==> src/rtl/lead0_normalize64.sv <==
// lead0_normalize64 -- normalizing shifter placed after the 64-bit LZD in the
// ICDF Gaussian generator. It left-justifies the 61-bit uniform word using the
// leading-zero count from the LZD, so bit 60 of norm_out is the leading one.
//
// Build option: define NORM_PIPELINE_EN for a three-stage 16/4/1 shifter with
// 4-cycle latency. Leave it undefined for a single barrel shift with 2-cycle
// latency. Both builds have identical outputs, reset values and valid behaviour.
//
// Counts 62/63 never come from the LZD. If one arrives anyway, the total shift
// is at least 61, so every bit leaves the 61-bit window and norm_out becomes 0.
// zero_flag stays low because it only matches 61. lz_out passes the count through.

module lead0_normalize64 (
    input  logic        clk,
    input  logic        rst,
    input  logic        en_norm,
    input  logic [60:0] in,
    input  logic [5:0]  zero_pos,
    output logic [60:0] norm_out,
    output logic [5:0]  lz_out,
    output logic        zero_flag,
    output logic        valid_out
);

    localparam logic [5:0] ALL_ZERO_CNT = 6'd61;

    // Stage 0: capture the word alongside the LZD's own register so that in_d_reg
    // and zero_pos describe the same word in the following cycle.
    logic [60:0] in_d_reg;
    logic        v0_reg;

    logic [60:0] norm_reg;
    logic [5:0]  lz_reg;
    logic        zero_flag_reg;
    logic        valid_reg;

    // Stage-0 register: clears on reset and otherwise loads every cycle.
    always_ff @(posedge clk) begin
        if (rst) begin
            in_d_reg <= '0;
            v0_reg   <= 1'b0;
        end else begin
            in_d_reg <= in;
            v0_reg   <= en_norm;
        end
    end

`ifdef NORM_PIPELINE_EN

    // Coarse, medium and fine shift stages. The count travels with the data.
    logic [60:0] s1_next;
    logic [60:0] s1_reg;
    logic [5:0]  cnt1_reg;
    logic        v1_reg;

    logic [60:0] s2_next;
    logic [60:0] s2_reg;
    logic [5:0]  cnt2_reg;
    logic        v2_reg;

    logic [60:0] norm_next;

    // Coarse shift by 0/16/32/48. This stage samples zero_pos directly.
    always_comb begin
        s1_next = in_d_reg << {zero_pos[5:4], 4'b0000};
    end

    // Medium shift by 0/4/8/12, using the count carried from stage 1.
    always_comb begin
        s2_next = s1_reg << {cnt1_reg[3:2], 2'b00};
    end

    // Fine shift by 0..3. Each output bit is a 4:1 mux over its lower neighbours,
    // with zeros fed in below bit 0.
    genvar gi;
    generate
        for (gi = 0; gi < 61; gi = gi + 1) begin : g_fine
            logic [3:0] taps;
            assign taps[0] = s2_reg[gi];
            if (gi >= 1) begin : g_t1
                assign taps[1] = s2_reg[gi-1];
            end else begin : g_t1z
                assign taps[1] = 1'b0;
            end
            if (gi >= 2) begin : g_t2
                assign taps[2] = s2_reg[gi-2];
            end else begin : g_t2z
                assign taps[2] = 1'b0;
            end
            if (gi >= 3) begin : g_t3
                assign taps[3] = s2_reg[gi-3];
            end else begin : g_t3z
                assign taps[3] = 1'b0;
            end
            assign norm_next[gi] = taps[cnt2_reg[1:0]];
        end
    endgenerate

    // Shift-stage registers. Data loads every cycle. Only the valid bits matter
    // while the pipeline is idle.
    always_ff @(posedge clk) begin
        if (rst) begin
            s1_reg        <= '0;
            cnt1_reg      <= '0;
            v1_reg        <= 1'b0;
            s2_reg        <= '0;
            cnt2_reg      <= '0;
            v2_reg        <= 1'b0;
            norm_reg      <= '0;
            lz_reg        <= '0;
            zero_flag_reg <= 1'b0;
            valid_reg     <= 1'b0;
        end else begin
            s1_reg        <= s1_next;
            cnt1_reg      <= zero_pos;
            v1_reg        <= v0_reg;
            s2_reg        <= s2_next;
            cnt2_reg      <= cnt1_reg;
            v2_reg        <= v1_reg;
            norm_reg      <= norm_next;
            lz_reg        <= cnt2_reg;
            zero_flag_reg <= (cnt2_reg == ALL_ZERO_CNT);
            valid_reg     <= v2_reg;
        end
    end

`else

    logic [60:0] norm_next;

    // Full barrel shift in one step. A shift of 61 or more yields 0.
    always_comb begin
        norm_next = in_d_reg << zero_pos;
    end

    // Output register placed directly after stage 0.
    always_ff @(posedge clk) begin
        if (rst) begin
            norm_reg      <= '0;
            lz_reg        <= '0;
            zero_flag_reg <= 1'b0;
            valid_reg     <= 1'b0;
        end else begin
            norm_reg      <= norm_next;
            lz_reg        <= zero_pos;
            zero_flag_reg <= (zero_pos == ALL_ZERO_CNT);
            valid_reg     <= v0_reg;
        end
    end

`endif

    assign norm_out  = norm_reg;
    assign lz_out    = lz_reg;
    assign zero_flag = zero_flag_reg;
    assign valid_out = valid_reg;

endmodule

==> config.mk <==
export PLATFORM = ihp-sg13g2
export DESIGN_NAME = lead0_normalize64
export DESIGN_NICKNAME = d
export VERILOG_FILES = /design/src/rtl/lead0_normalize64.sv
export SDC_FILE = /design/constraint.sdc
export NUM_CORES = 1
export LEC_CHECK = 0
export BUFFER_PORTS_ARGS = -buffer_cell sg13g2_buf_2
export CAP_MARGIN = 20
export CORE_MARGIN = 35
export CORE_UTILIZATION = 40
export DETAILED_ROUTE_END_ITERATION = 8
export HOLD_SLACK_MARGIN = 0.06
export PLACE_DENSITY_LB_ADDON = 0.3
export SYNTH_ARGS = -nofsm -noshare
export SYNTH_HDL_FRONTEND = slang
export SYNTH_SLANG_ARGS = --single-unit
==> constraint.sdc <==
create_clock -name clk -period 1.28 [get_ports clk]
set_input_delay 0.064 -clock clk [delete_from_list [all_inputs] [get_ports clk]]
set_output_delay 0.064 -clock clk [all_outputs]
set_load 0.01 [all_outputs]
==> results by group, run 1 <==
Place
  – Count of input and output buffers: 138
  – Global placer's final weighted congestion: 0.559
  – Placed Area: 19,100 µm²
  – HPWL Detailed: 34.1 mm

Pwr
  – VDD IR max: 26,200 µV
  – Pwr/cell area: 598 nW/µm²
  – Flop pwr share: 44.9%
  – Logic pwr share: 14.9%
  – Net Sw Power: 2.54 mW
  – Leak: 1180 nW
  – Clk network pwr share: 40.2%
  – P_int: 10.5 mW
  – Switching Share: 19.4%

Worst setup path
  – Reg2Reg Setup Slack: 0.03 ns
  – R2r startpoint: in_d_reg[1]$_SDFF_PP0_
  – Critical path arrival: 1.50 ns
  – Critical path class: flip-flop to flip-flop
  – CP required: 1.52 ns
  – Crit end category: flip-flop
  – Startpoint Class: flip-flop
  – Worst-path fanout max: 4
  – Crit path from: in_d_reg[1]$_SDFF_PP0_
  – Register-to-Register Path Depth: 6
  – Reg2reg end: norm_out[54]$_SDFF_PP0_

Worst hold path
  – Hold depth: 5
  – Hold path startpoint: zero_pos[0]
  – Hold Crit Endpoint: lz_out[0]$_SDFF_PP0_
  – Worst min path class: input pin to flip-flop

Final layout
  – Post-route cell area: 21,900 µm²
  – Number of diodes: 0
  – Filler cells: 1,992
  – Area growth from synthesis to layout: 41.1%
  – Share of cells above drive strength 1: 21.9%
  – Fin nets: 1,436

Synth
  – Sequential-to-total area share from yosys stat: 41.4%
  – Synth Warn #: 1
  – Cell variety after synth: 34
  – Syn avg cell area: 19.7 µm²
  – Mapped cell area: 15,500 µm²
  – Post-synth top flop: dfrbpq_1
  – Yosys reg bits: 131
  – Post-Syn Instances: 786

STA
  – Clock Skew: 0.00941 ns
  – FMAX: 797 MHz
  – Max-fanout violation count: 1
  – Crit share post-route: 98.0%
  – Final-report hold violation count: 0
  – Slew Limit Fails: 0
  – Final setup vio count: 0
  – Worst-Margin Slew: 0.264 ns
  – Final worst path period need: 1.25 ns
  – Slew HR: 89.5%
  – RSZ-0062 raised after global routing: true
  – Final TNS setup: 0 ns

Die
  – IO Pins: 139
  – Die X: 267 µm
  – Area of the die: 71,200 µm²
  – # rows: 51
  – Core area: 37,900 µm²
  – Starting Density: 40.9%
  – Tap cells: 0
  – Overall die height: 267 µm

Drt
  – Pre-antenna DRT Iters: 4
  – Metal4 WL: 1.99 mm
  – Metal2 WL: 18.9 mm
  – Final WL: 42.2 mm
  – Drt wl/cell: 30.9 µm
  – Metal3 Wirelength: 21.2 mm
  – Via-to-Cell Ratio: 5.82
  – Vias: 7,962
  – DRC: 0
  – Iteration-0 DRC Markers: 527
  – Post-route ant nets: 0

Outcome
  – Status: complete, but fails checks
  – Failing checks: fanout limit

Clock network
  – Clock insertion delay at the later pin of the skew report: 0.37 ns
  – TritonCTS clock tree: done
  – Worst-path clk slew: 0.02 ns
  – CTS HTree Levels: 5
  – Clock root cell: buf_8
  – CTS max path bufs: 3
  – Clk sinks: 131
  – Clock buffer count from CTS: 49

Global route
  – Global-route wire length before repair: 61.3 mm
  – Vias in the first global route: 8,451
  – Initial antenna violation count: 0
  – Global route overflow: 0
  – Largest net degree at the start of global routing: 17
  – Total GRT Usage: 7.55%

Run
  – Max cap viols: 0
## repair_timing
action	in CTS	in global routing
pin swaps	1	8
gates cloned	0	0
hold buffers	67	0
setup buffers	3	4
hold endpoints to repair	76	0
gates resized for setup	1	24
setup endpoints to repair	1	21
## cells in the mapped netlist (3+ instances only)
master / count / share of area [%]
a21oi_1: 29 / 1.7
a221oi_1: 9 / 0.84
a22oi_1: 43 / 3.0
and2_1: 20 / 1.2
and3_1: 3 / 0.25
buf_1: 20 / 0.94
buf_16: 4 / 1.2
buf_2: 20 / 1.2
buf_4: 12 / 1.1
buf_8: 10 / 1.5
dfrbpq_1: 131 / 41
inv_1: 8 / 0.28
mux2_1: 165 / 19
mux2_2: 3 / 0.39
mux4_1: 45 / 11
nand2_1: 46 / 2.2
nand2_2: 3 / 0.21
nand2b_1: 10 / 0.59
nand3_1: 23 / 1.3
nand4_1: 8 / 0.56
nor2_1: 53 / 2.5
nor2_2: 5 / 0.35
nor2b_1: 69 / 4.0
nor3_1: 4 / 0.23
o21ai_1: 25 / 1.5
or2_1: 6 / 0.35
## critical path, stage by stage (launching register included)
cell      delay [ns]
dfrbpq_1        0.22
buf_1           0.11
mux2_1          0.12
mux4_1          0.30
a22oi_1         0.18
and3_1          0.15
o21ai_1         0.05
## cell families after synthesis
family                 Yosys count  share of synthesized area (%)
other                            1                         0.0468
flip-flops                     131                           41.4
multiplexers                   213                           30.8
AO/OA/AOI/OAI                  109                           7.28
AND/OR/NAND/NOR                255                           14.2
buffers and inverters           77                           6.37
## cells in the final DEF, fill, tap and decap left out, types with 6 or more instances in the layout
master         count
dfrbpq_1         118
and2_1            20
nand2_1           46
buf_2            173
mux2_1           158
o21ai_1           25
a22oi_1           43
nand2b_1          10
inv_1             11
nor2_1            53
a21oi_1           26
nand4_1            8
mux2_2            10
dlygate4sd3_1     67
dfrbpq_2          13
buf_16            16
or2_1              6
buf_4             14
mux4_1            45
tiehi            131
buf_8             56
nand3_1           23
a221oi_1           9
nor2b_1           69
buf_1            188
## through the flow
step                      hold slack [ns]  power (mW)  utilization, %  setup WS [ns]  cells
after global routing                0.168        13.5            57.7        -0.0213   1367
after detailed placement            0.219        7.68            50.5         -0.363   1241
after floorplan                     0.154        6.99               -          0.183    916
after global placement              0.217        7.67            50.4         -0.199   1240
after CTS                           0.158        13.1            57.4        0.00305   1363
final                               0.175        13.1            57.7         0.0259   1367
## metal layers
| metal | part of all wire [%] | GRT usage [%] |
|---|---|---|
| Metal5 | 0.33 | 0.0523 |
| Metal4 | 4.7 | 0.389 |
| Metal3 | 50 | 13.9 |
| Metal2 | 45 | 16.0 |
## how the worst max path moves through the flow
| stage | slack, ns | cells past startpoint | to |
|---|---|---|---|
| after detailed placement | -0.36 | 9 | norm_out[36]$_SDFF_PP0_ |
| after global routing | -0.02 | 6 | norm_out[53]$_SDFF_PP0_ |
| after global placement | -0.20 | 9 | norm_out[53]$_SDFF_PP0_ |
| after CTS | 0.003 | 6 | norm_out[49]$_SDFF_PP0_ |
| after floorplan | 0.18 | 9 | norm_out[36]$_SDFF_PP0_ |
| final | 0.03 | 6 | norm_out[54]$_SDFF_PP0_ |
## power by group through the flow
stage               registers, mW  logic (mW)  clock network, mW
global route                 5.89        2.09               5.52
global placement             5.90        1.76                  0
finish                       5.87        1.95               5.26
detailed placement           5.91        1.77                  0
CTS                          5.87        1.91               5.32
floorplan                    5.89        1.10                  0
## final cells by class
type / count / area (µm²) / area share, %
multi-input combinational: 577 / 8120 / 37.1
inverter: 11 / 68.9 / 0.315
tie: 131 / 951 / 4.35
sequential: 131 / 6440 / 29.4
timing repair buffer: 465 / 4770 / 21.8
clock inverter: 3 / 16.3 / 0.0746
clock buffer: 49 / 1500 / 6.87
Power figures use the tool's default switching activity.
==> run 2, diff against run 1 <==
--- a/config.mk
+++ b/config.mk
@@ -7,11 +7,12 @@
 export LEC_CHECK = 0
 export BUFFER_PORTS_ARGS = -buffer_cell sg13g2_buf_2
 export CAP_MARGIN = 20
-export CORE_MARGIN = 35
+export CORE_MARGIN = 25
 export CORE_UTILIZATION = 40
 export DETAILED_ROUTE_END_ITERATION = 8
 export HOLD_SLACK_MARGIN = 0.06
 export PLACE_DENSITY_LB_ADDON = 0.3
+export SETUP_SLACK_MARGIN = 0.3
 export SYNTH_ARGS = -nofsm -noshare
 export SYNTH_HDL_FRONTEND = slang
 export SYNTH_SLANG_ARGS = --single-unit
==> run 2 against run 1 <==
Compared with the run above:
- design area up 3.5%
- the run still ends with fanout limit unresolved
- first-iteration DRC count down 17%
- largest cell class unchanged
- sequential power about the same
- total power up 1.0%
- largest power group unchanged
- critical path depth up 1
==> results by group, run 2 (synthesized netlist as in run 1, its figures left out) <==
Worst setup path
  – Worst-path fanout max: 4
  – Startpoint Class: flip-flop
  – R2r startpoint: in_d_reg[21]$_SDFF_PP0_
  – Worst Path Buf+Inv: 1
  – Max incr delay on CP: 0.22 ns
  – CP top delay family: multiplexers
  – Slowest stage cell, crit path: mux4_1
  – Register-to-Register Path Depth: 7
  – CP Cell Sequence: mux4_1 -> mux2_2 -> a221oi_1 -> buf_2 -> nor2_2 -> a21oi_2 -> o21ai_1
  – Reg2Reg Setup Slack: 0.07 ns
  – Critical path arrival: 1.46 ns
  – Crit end category: flip-flop
  – CP required: 1.53 ns
  – Critical path class: flip-flop to flip-flop
  – Reg2reg end: norm_out[36]$_SDFF_PP0_

Pwr
  – Leak: 1140 nW
  – Net Sw Power: 2.56 mW
  – VDD IR max: 14,700 µV
  – Switching Share: 19.4%
  – Clk network pwr share: 39.8%
  – Logic pwr share: 15.7%
  – P_int: 10.6 mW
  – Total power: 13.2 mW
  – Flop pwr share: 44.5%
  – Pwr/cell area: 583 nW/µm²

Drt
  – Iteration-0 DRC Markers: 437
  – Via-to-Cell Ratio: 5.75
  – DRC: 0
  – Drt wl/cell: 29.0 µm
  – Final WL: 41.0 mm
  – Post-route ant nets: 0
  – Pre-antenna DRT Iters: 5
  – Vias: 8,112

Final layout
  – Fin nets: 1,480
  – FF+latch area: 6480 µm²
  – Share of cells above drive strength 1: 26.2%
  – Multi-input gate area: 8230 µm²
  – Filler cells: 1,941
  – Most common cell after layout, fill and taps aside: buf_1
  – Most frequent cells in the layout: buf_1 (214), buf_2 (178), mux2_1 (150), tiehi (131), dfrbpq_1 (95)
  – Area growth from synthesis to layout: 46.1%
  – Number of diodes: 0
  – Finished Core Util: 59.8%

Worst hold path
  – Hold Crit Endpoint: norm_out[48]$_SDFF_PP0_
  – Hold depth: 4
  – Hold path startpoint: zero_pos[5]
  – Worst min path class: input pin to flip-flop

Clock network
  – TritonCTS clock tree: done
  – Worst-path clk slew: 0.02 ns
  – CTS HTree Levels: 5
  – Clock buffer count from CTS: 49
  – CTS max path bufs: 3
  – Clock root cell: buf_8
  – Clock insertion delay at the later pin of the skew report: 0.37 ns
  – Clk sinks: 131

Die
  – # rows: 51
  – Core area: 37,800 µm²
  – Area of the die: 61,000 µm²
  – IO Pins: 139
  – Die X: 247 µm
  – Overall die height: 247 µm
  – Tap cells: 0
  – Starting Density: 41.0%

STA
  – FMAX: 823 MHz
  – Final worst path period need: 1.21 ns
  – Worst-Margin Slew: 0.259 ns
  – Slew HR: 89.7%
  – Max-fanout violation count: 1
  – Setup ws final: 0.0654 ns
  – Clock Skew: 0.00938 ns
  – Final-report hold violation count: 0
  – Slew Limit Fails: 0
  – Final setup vio count: 0
  – RSZ-0062 raised after global routing: true
  – Crit share post-route: 94.9%

Outcome
  – Failing checks: fanout limit
  – Status: complete, but fails checks

Place
  – Dpl ws: -0.146 ns
  – Global placer's final weighted congestion: 0.558
  – HPWL Detailed: 32.6 mm
  – Count of input and output buffers: 138

Global route
  – Global-route wire length before repair: 61.0 mm
  – Initial antenna violation count: 0
  – Vias in the first global route: 8,546
  – Largest net degree at the start of global routing: 17
  – Global route overflow: 0
  – Total GRT Usage: 8.75%

Run
  – Max cap viols: 0
[run 2: cell count changes in the layout (fill, tap and decap cells not counted), sizes merged]
cell	before	now
buf	447	491
[run 2: worst max-delay path by stage]
stage	to	depth (start not counted)	from	slack, ns
2_1_floorplan	norm_out[36]$_SDFF_PP0_	9	zero_pos[1]	0.20
3_3_place_gp	norm_out[44]$_SDFF_PP0_	9	zero_pos[1]	-0.13
3_5_place_dp	norm_out[36]$_SDFF_PP0_	9	zero_pos[1]	-0.15
4_1_cts	norm_out[36]$_SDFF_PP0_	7	in_d_reg[29]$_SDFF_PP0_	0.07
5_1_grt	norm_out[57]$_SDFF_PP0_	8	in_d_reg[1]$_SDFF_PP0_	0.000007
6_report	norm_out[36]$_SDFF_PP0_	7	in_d_reg[21]$_SDFF_PP0_	0.07
[run 2: timing repair]
item,4_1_cts,5_1_grt
setup buffers,36,14
hold buffers,67,0
setup endpoints to repair,59,60
endpoints found under the hold margin,72,0
gates resized for setup,79,32
pin swaps,31,21
[run 2: power by group through the flow]
stage	logic [mW]	clock network, mW	registers (mW)
detailed placement	1.78	0	5.90
CTS	1.99	5.32	5.88
global placement	1.76	0	5.90
floorplan	1.13	0	5.89
global route	2.21	5.55	5.90
finish	2.07	5.26	5.88
[run 2: tightest hold or removal path, cell delays in order]
cell and delay, ns:
buf_2 0.09, inv_1 0.10, a21oi_1 0.09, o21ai_1 0.08
[run 2: final cells by class]
cell class / instances / share of cell area, %
timing repair buffer: 509 / 23.8
sequential: 131 / 28.6
clock buffer: 49 / 6.64
multi-input combinational: 577 / 36.4
clock inverter: 3 / 0.0721
inverter: 11 / 0.312
tie: 131 / 4.20
[run 2: per-stage QoR]
stage / cell area, µm² / hold WS [ns] / instances / TNS [ns]
6_report: 22600 / 0.0993 / 1411 / 0
5_1_grt: 22600 / 0.0849 / 1411 / 0
4_1_cts: 22400 / 0.0604 / 1397 / 0
3_5_place_dp: 19300 / 0.218 / 1242 / -2.44
3_3_place_gp: 19300 / 0.218 / 1242 / -1.74
2_1_floorplan: 16600 / 0.154 / 916 / 0
[run 2: metal layers]
metal | part of all wire [%] | vias up | track usage, % | routed length (µm)
Metal5 | 0.15 | - | 0 | 62
Metal4 | 4.8 | 13 | 0.394 | 1970
Metal3 | 47 | 264 | 15.0 | 19400
Metal2 | 48 | 3709 | 20.2 | 19500
Metal1 | - | 4126 | - | -
==> run 3, diff against run 2 <==
--- a/config.mk
+++ b/config.mk
@@ -7,7 +7,6 @@
 export LEC_CHECK = 0
 export BUFFER_PORTS_ARGS = -buffer_cell sg13g2_buf_2
 export CAP_MARGIN = 20
-export CORE_MARGIN = 25
 export CORE_UTILIZATION = 40
 export DETAILED_ROUTE_END_ITERATION = 8
 export HOLD_SLACK_MARGIN = 0.06
==> run 3 against run 2 <==
Compared with the run above:
- combinational power grew 4%
- global-route usage grew 1.2 points
- register-to-register slack worse by 0.02 ns
- non-clock buffer count is 34 higher
- the run still ends with fanout limit unresolved
==> results by group, run 3 (synthesized netlist as in run 1, its figures left out) <==
Final layout
  – Most frequent cells in the layout: buf_1 (236), buf_2 (184), mux2_1 (149), tiehi (131), dfrbpq_1 (90)
  – Multi-input gate area: 8330 µm²
  – Most common cell after layout, fill and taps aside: buf_1
  – Fin nets: 1,514
  – Share of cells above drive strength 1: 28.0%
  – Area growth from synthesis to layout: 49.0%
  – Filler cells: 1,948
  – Cell Count, Final, Fillers Out: 1,445
  – Finished Core Util: 61.1%
  – Number of diodes: 0
  – FF+latch area: 6490 µm²

Clock network
  – Clk sinks: 131
  – CTS max path bufs: 3
  – Worst-path clk slew: 0.02 ns
  – Clock insertion delay at the later pin of the skew report: 0.39 ns
  – Clock buffer count from CTS: 49
  – TritonCTS clock tree: done
  – CTS HTree Levels: 5
  – Clock root cell: buf_8

Worst hold path
  – Worst min path class: input pin to flip-flop

Outcome
  – Failing checks: fanout limit
  – Status: complete, but fails checks

Worst setup path
  – Reg2reg end: norm_out[19]$_SDFF_PP0_
  – Critical path arrival: 1.50 ns
  – Critical path class: flip-flop to flip-flop
  – Startpoint Class: flip-flop
  – CP required: 1.55 ns
  – Reg2Reg Setup Slack: 0.05 ns
  – Slowest stage cell, crit path: dfrbpq_2
  – Register-to-Register Path Depth: 10
  – Worst-path fanout max: 3
  – Crit path from: in_d_reg[1]$_SDFF_PP0_
  – Crit end category: flip-flop
  – Max incr delay on CP: 0.22 ns
  – CP Cell Sequence: mux2_2 -> buf_8 -> mux2_2 -> buf_8 -> a22oi_1 -> buf_1 -> buf_1 -> nor2_2 -> a21oi_2 -> nor2_1
  – R2r startpoint: in_d_reg[1]$_SDFF_PP0_
  – Setup crit end: norm_out[19]$_SDFF_PP0_

Global route
  – Vias in the first global route: 8,489
  – Largest net degree at the start of global routing: 17
  – Initial antenna violation count: 0
  – Total GRT Usage: 9.96%
  – Global route overflow: 0
  – Global-route wire length before repair: 61.1 mm

Drt
  – Via-to-Cell Ratio: 5.70
  – Metal3 Wirelength: 19.1 mm
  – Post-route ant nets: 0
  – Metal2 WL: 20.0 mm
  – Drt wl/cell: 28.6 µm
  – Final WL: 41.3 mm
  – Vias: 8,234
  – Iteration-0 DRC Markers: 680
  – DRC: 0
  – Pre-antenna DRT Iters: 5
  – Metal4 WL: 2.18 mm

STA
  – Worst Hold Margin: 0.108 ns
  – FMAX: 812 MHz
  – Final setup vio count: 0
  – Final worst path period need: 1.23 ns
  – Final-report hold violation count: 0
  – Crit share post-route: 96.2%
  – Max-fanout violation count: 1
  – Clock Skew: 0.0329 ns
  – Slew Limit Fails: 0
  – RSZ-0062 raised after global routing: true
  – Slew HR: 88.7%
  – Worst-Margin Slew: 0.283 ns

Die
  – # rows: 51
  – Starting Density: 41.0%
  – Die X: 232 µm
  – Overall die height: 232 µm
  – Tap cells: 0
  – Core area: 37,800 µm²
  – Area of the die: 53,800 µm²
  – IO Pins: 139

Place
  – HPWL Detailed: 32.4 mm
  – Placed cells: 1,254
  – Count of input and output buffers: 138
  – Global placer's final weighted congestion: 0.563

Pwr
  – P_int: 10.7 mW
  – Pwr/cell area: 573 nW/µm²
  – Net Sw Power: 2.55 mW
  – Switching Share: 19.2%
  – Leak: 1110 nW
  – Logic pwr share: 16.3%
  – Clk network pwr share: 39.3%
  – VDD IR max: 27,800 µV
  – Flop pwr share: 44.4%

Run
  – Max cap viols: 0
run 3: final cells by class:
cell class,instances,share of cell area [%]
Clock buffer,49,6.51
Clock inverter,3,0.0707
Inverter,11,0.298
Multi-Input combinational cell,577,36.0
Sequential cell,131,28.1
Tie cell,131,4.11
Timing Repair Buffer,543,24.9
run 3: metrics by stage:
stage          power, mW  cell area, µm²  worst slack (ns)  TNS, ns
2_1_floorplan       7.02           16600             0.196        0
5_1_grt             13.7           23100           -0.0120  -0.0228
3_3_place_gp        7.66           19300            -0.248    -3.59
3_5_place_dp        7.69           19300            -0.265    -5.11
4_1_cts             13.2           22500            0.0586        0
6_report            13.3           23100            0.0488        0
run 3: how the worst min path moves through the flow:
stage               cells past startpoint        start  slack, ns                 endpoint
global route                            4  zero_pos[4]       0.04  norm_out[41]$_SDFF_PP0_
floorplan                               1        in[0]       0.15   in_d_reg[0]$_SDFF_PP0_
finish                                  4  zero_pos[4]       0.11  norm_out[41]$_SDFF_PP0_
CTS                                     3          rst       0.05  norm_out[16]$_SDFF_PP0_
global placement                        2      en_norm       0.22        v0_reg$_SDFF_PP0_
detailed placement                      2       in[28]       0.22  in_d_reg[28]$_SDFF_PP0_
run 3: what timing repair did:
| item | 4_1_cts | 5_1_grt |
|---|---|---|
| endpoints found under the setup margin | 57 | 60 |
| pin swaps | 34 | 21 |
| resized for setup | 83 | 60 |
| setup buffers | 38 | 29 |
| endpoints found under the hold margin | 77 | 5 |
| hold buffers | 66 | 6 |
run 3: routing by layer:
| layer | track usage (%) | part of all wire, % | up-vias |
|---|---|---|---|
| Metal5 | 0 | 0.046 | - |
| Metal4 | 0.430 | 5.3 | 5 |
| Metal3 | 16.6 | 46 | 267 |
| Metal2 | 23.6 | 48 | 3759 |
| Metal1 | - | - | 4203 |
run 3: critical path, delay by kind of cell (launching register included):
| family | cells | cell delay, ns |
|---|---|---|
| mux | 2 | 0.31 |
| flops | 1 | 0.22 |
| buf+inv | 4 | 0.33 |
| simple gates | 2 | 0.07 |
| compound gates | 2 | 0.18 |
run 3: power groups by stage:
stage | combinational, mW | clock [mW] | sequential [mW]
floorplan | 1.13 | 0 | 5.89
global placement | 1.77 | 0 | 5.90
detailed placement | 1.78 | 0 | 5.90
CTS | 2.02 | 5.28 | 5.89
global route | 2.29 | 5.54 | 5.90
finish | 2.16 | 5.21 | 5.89
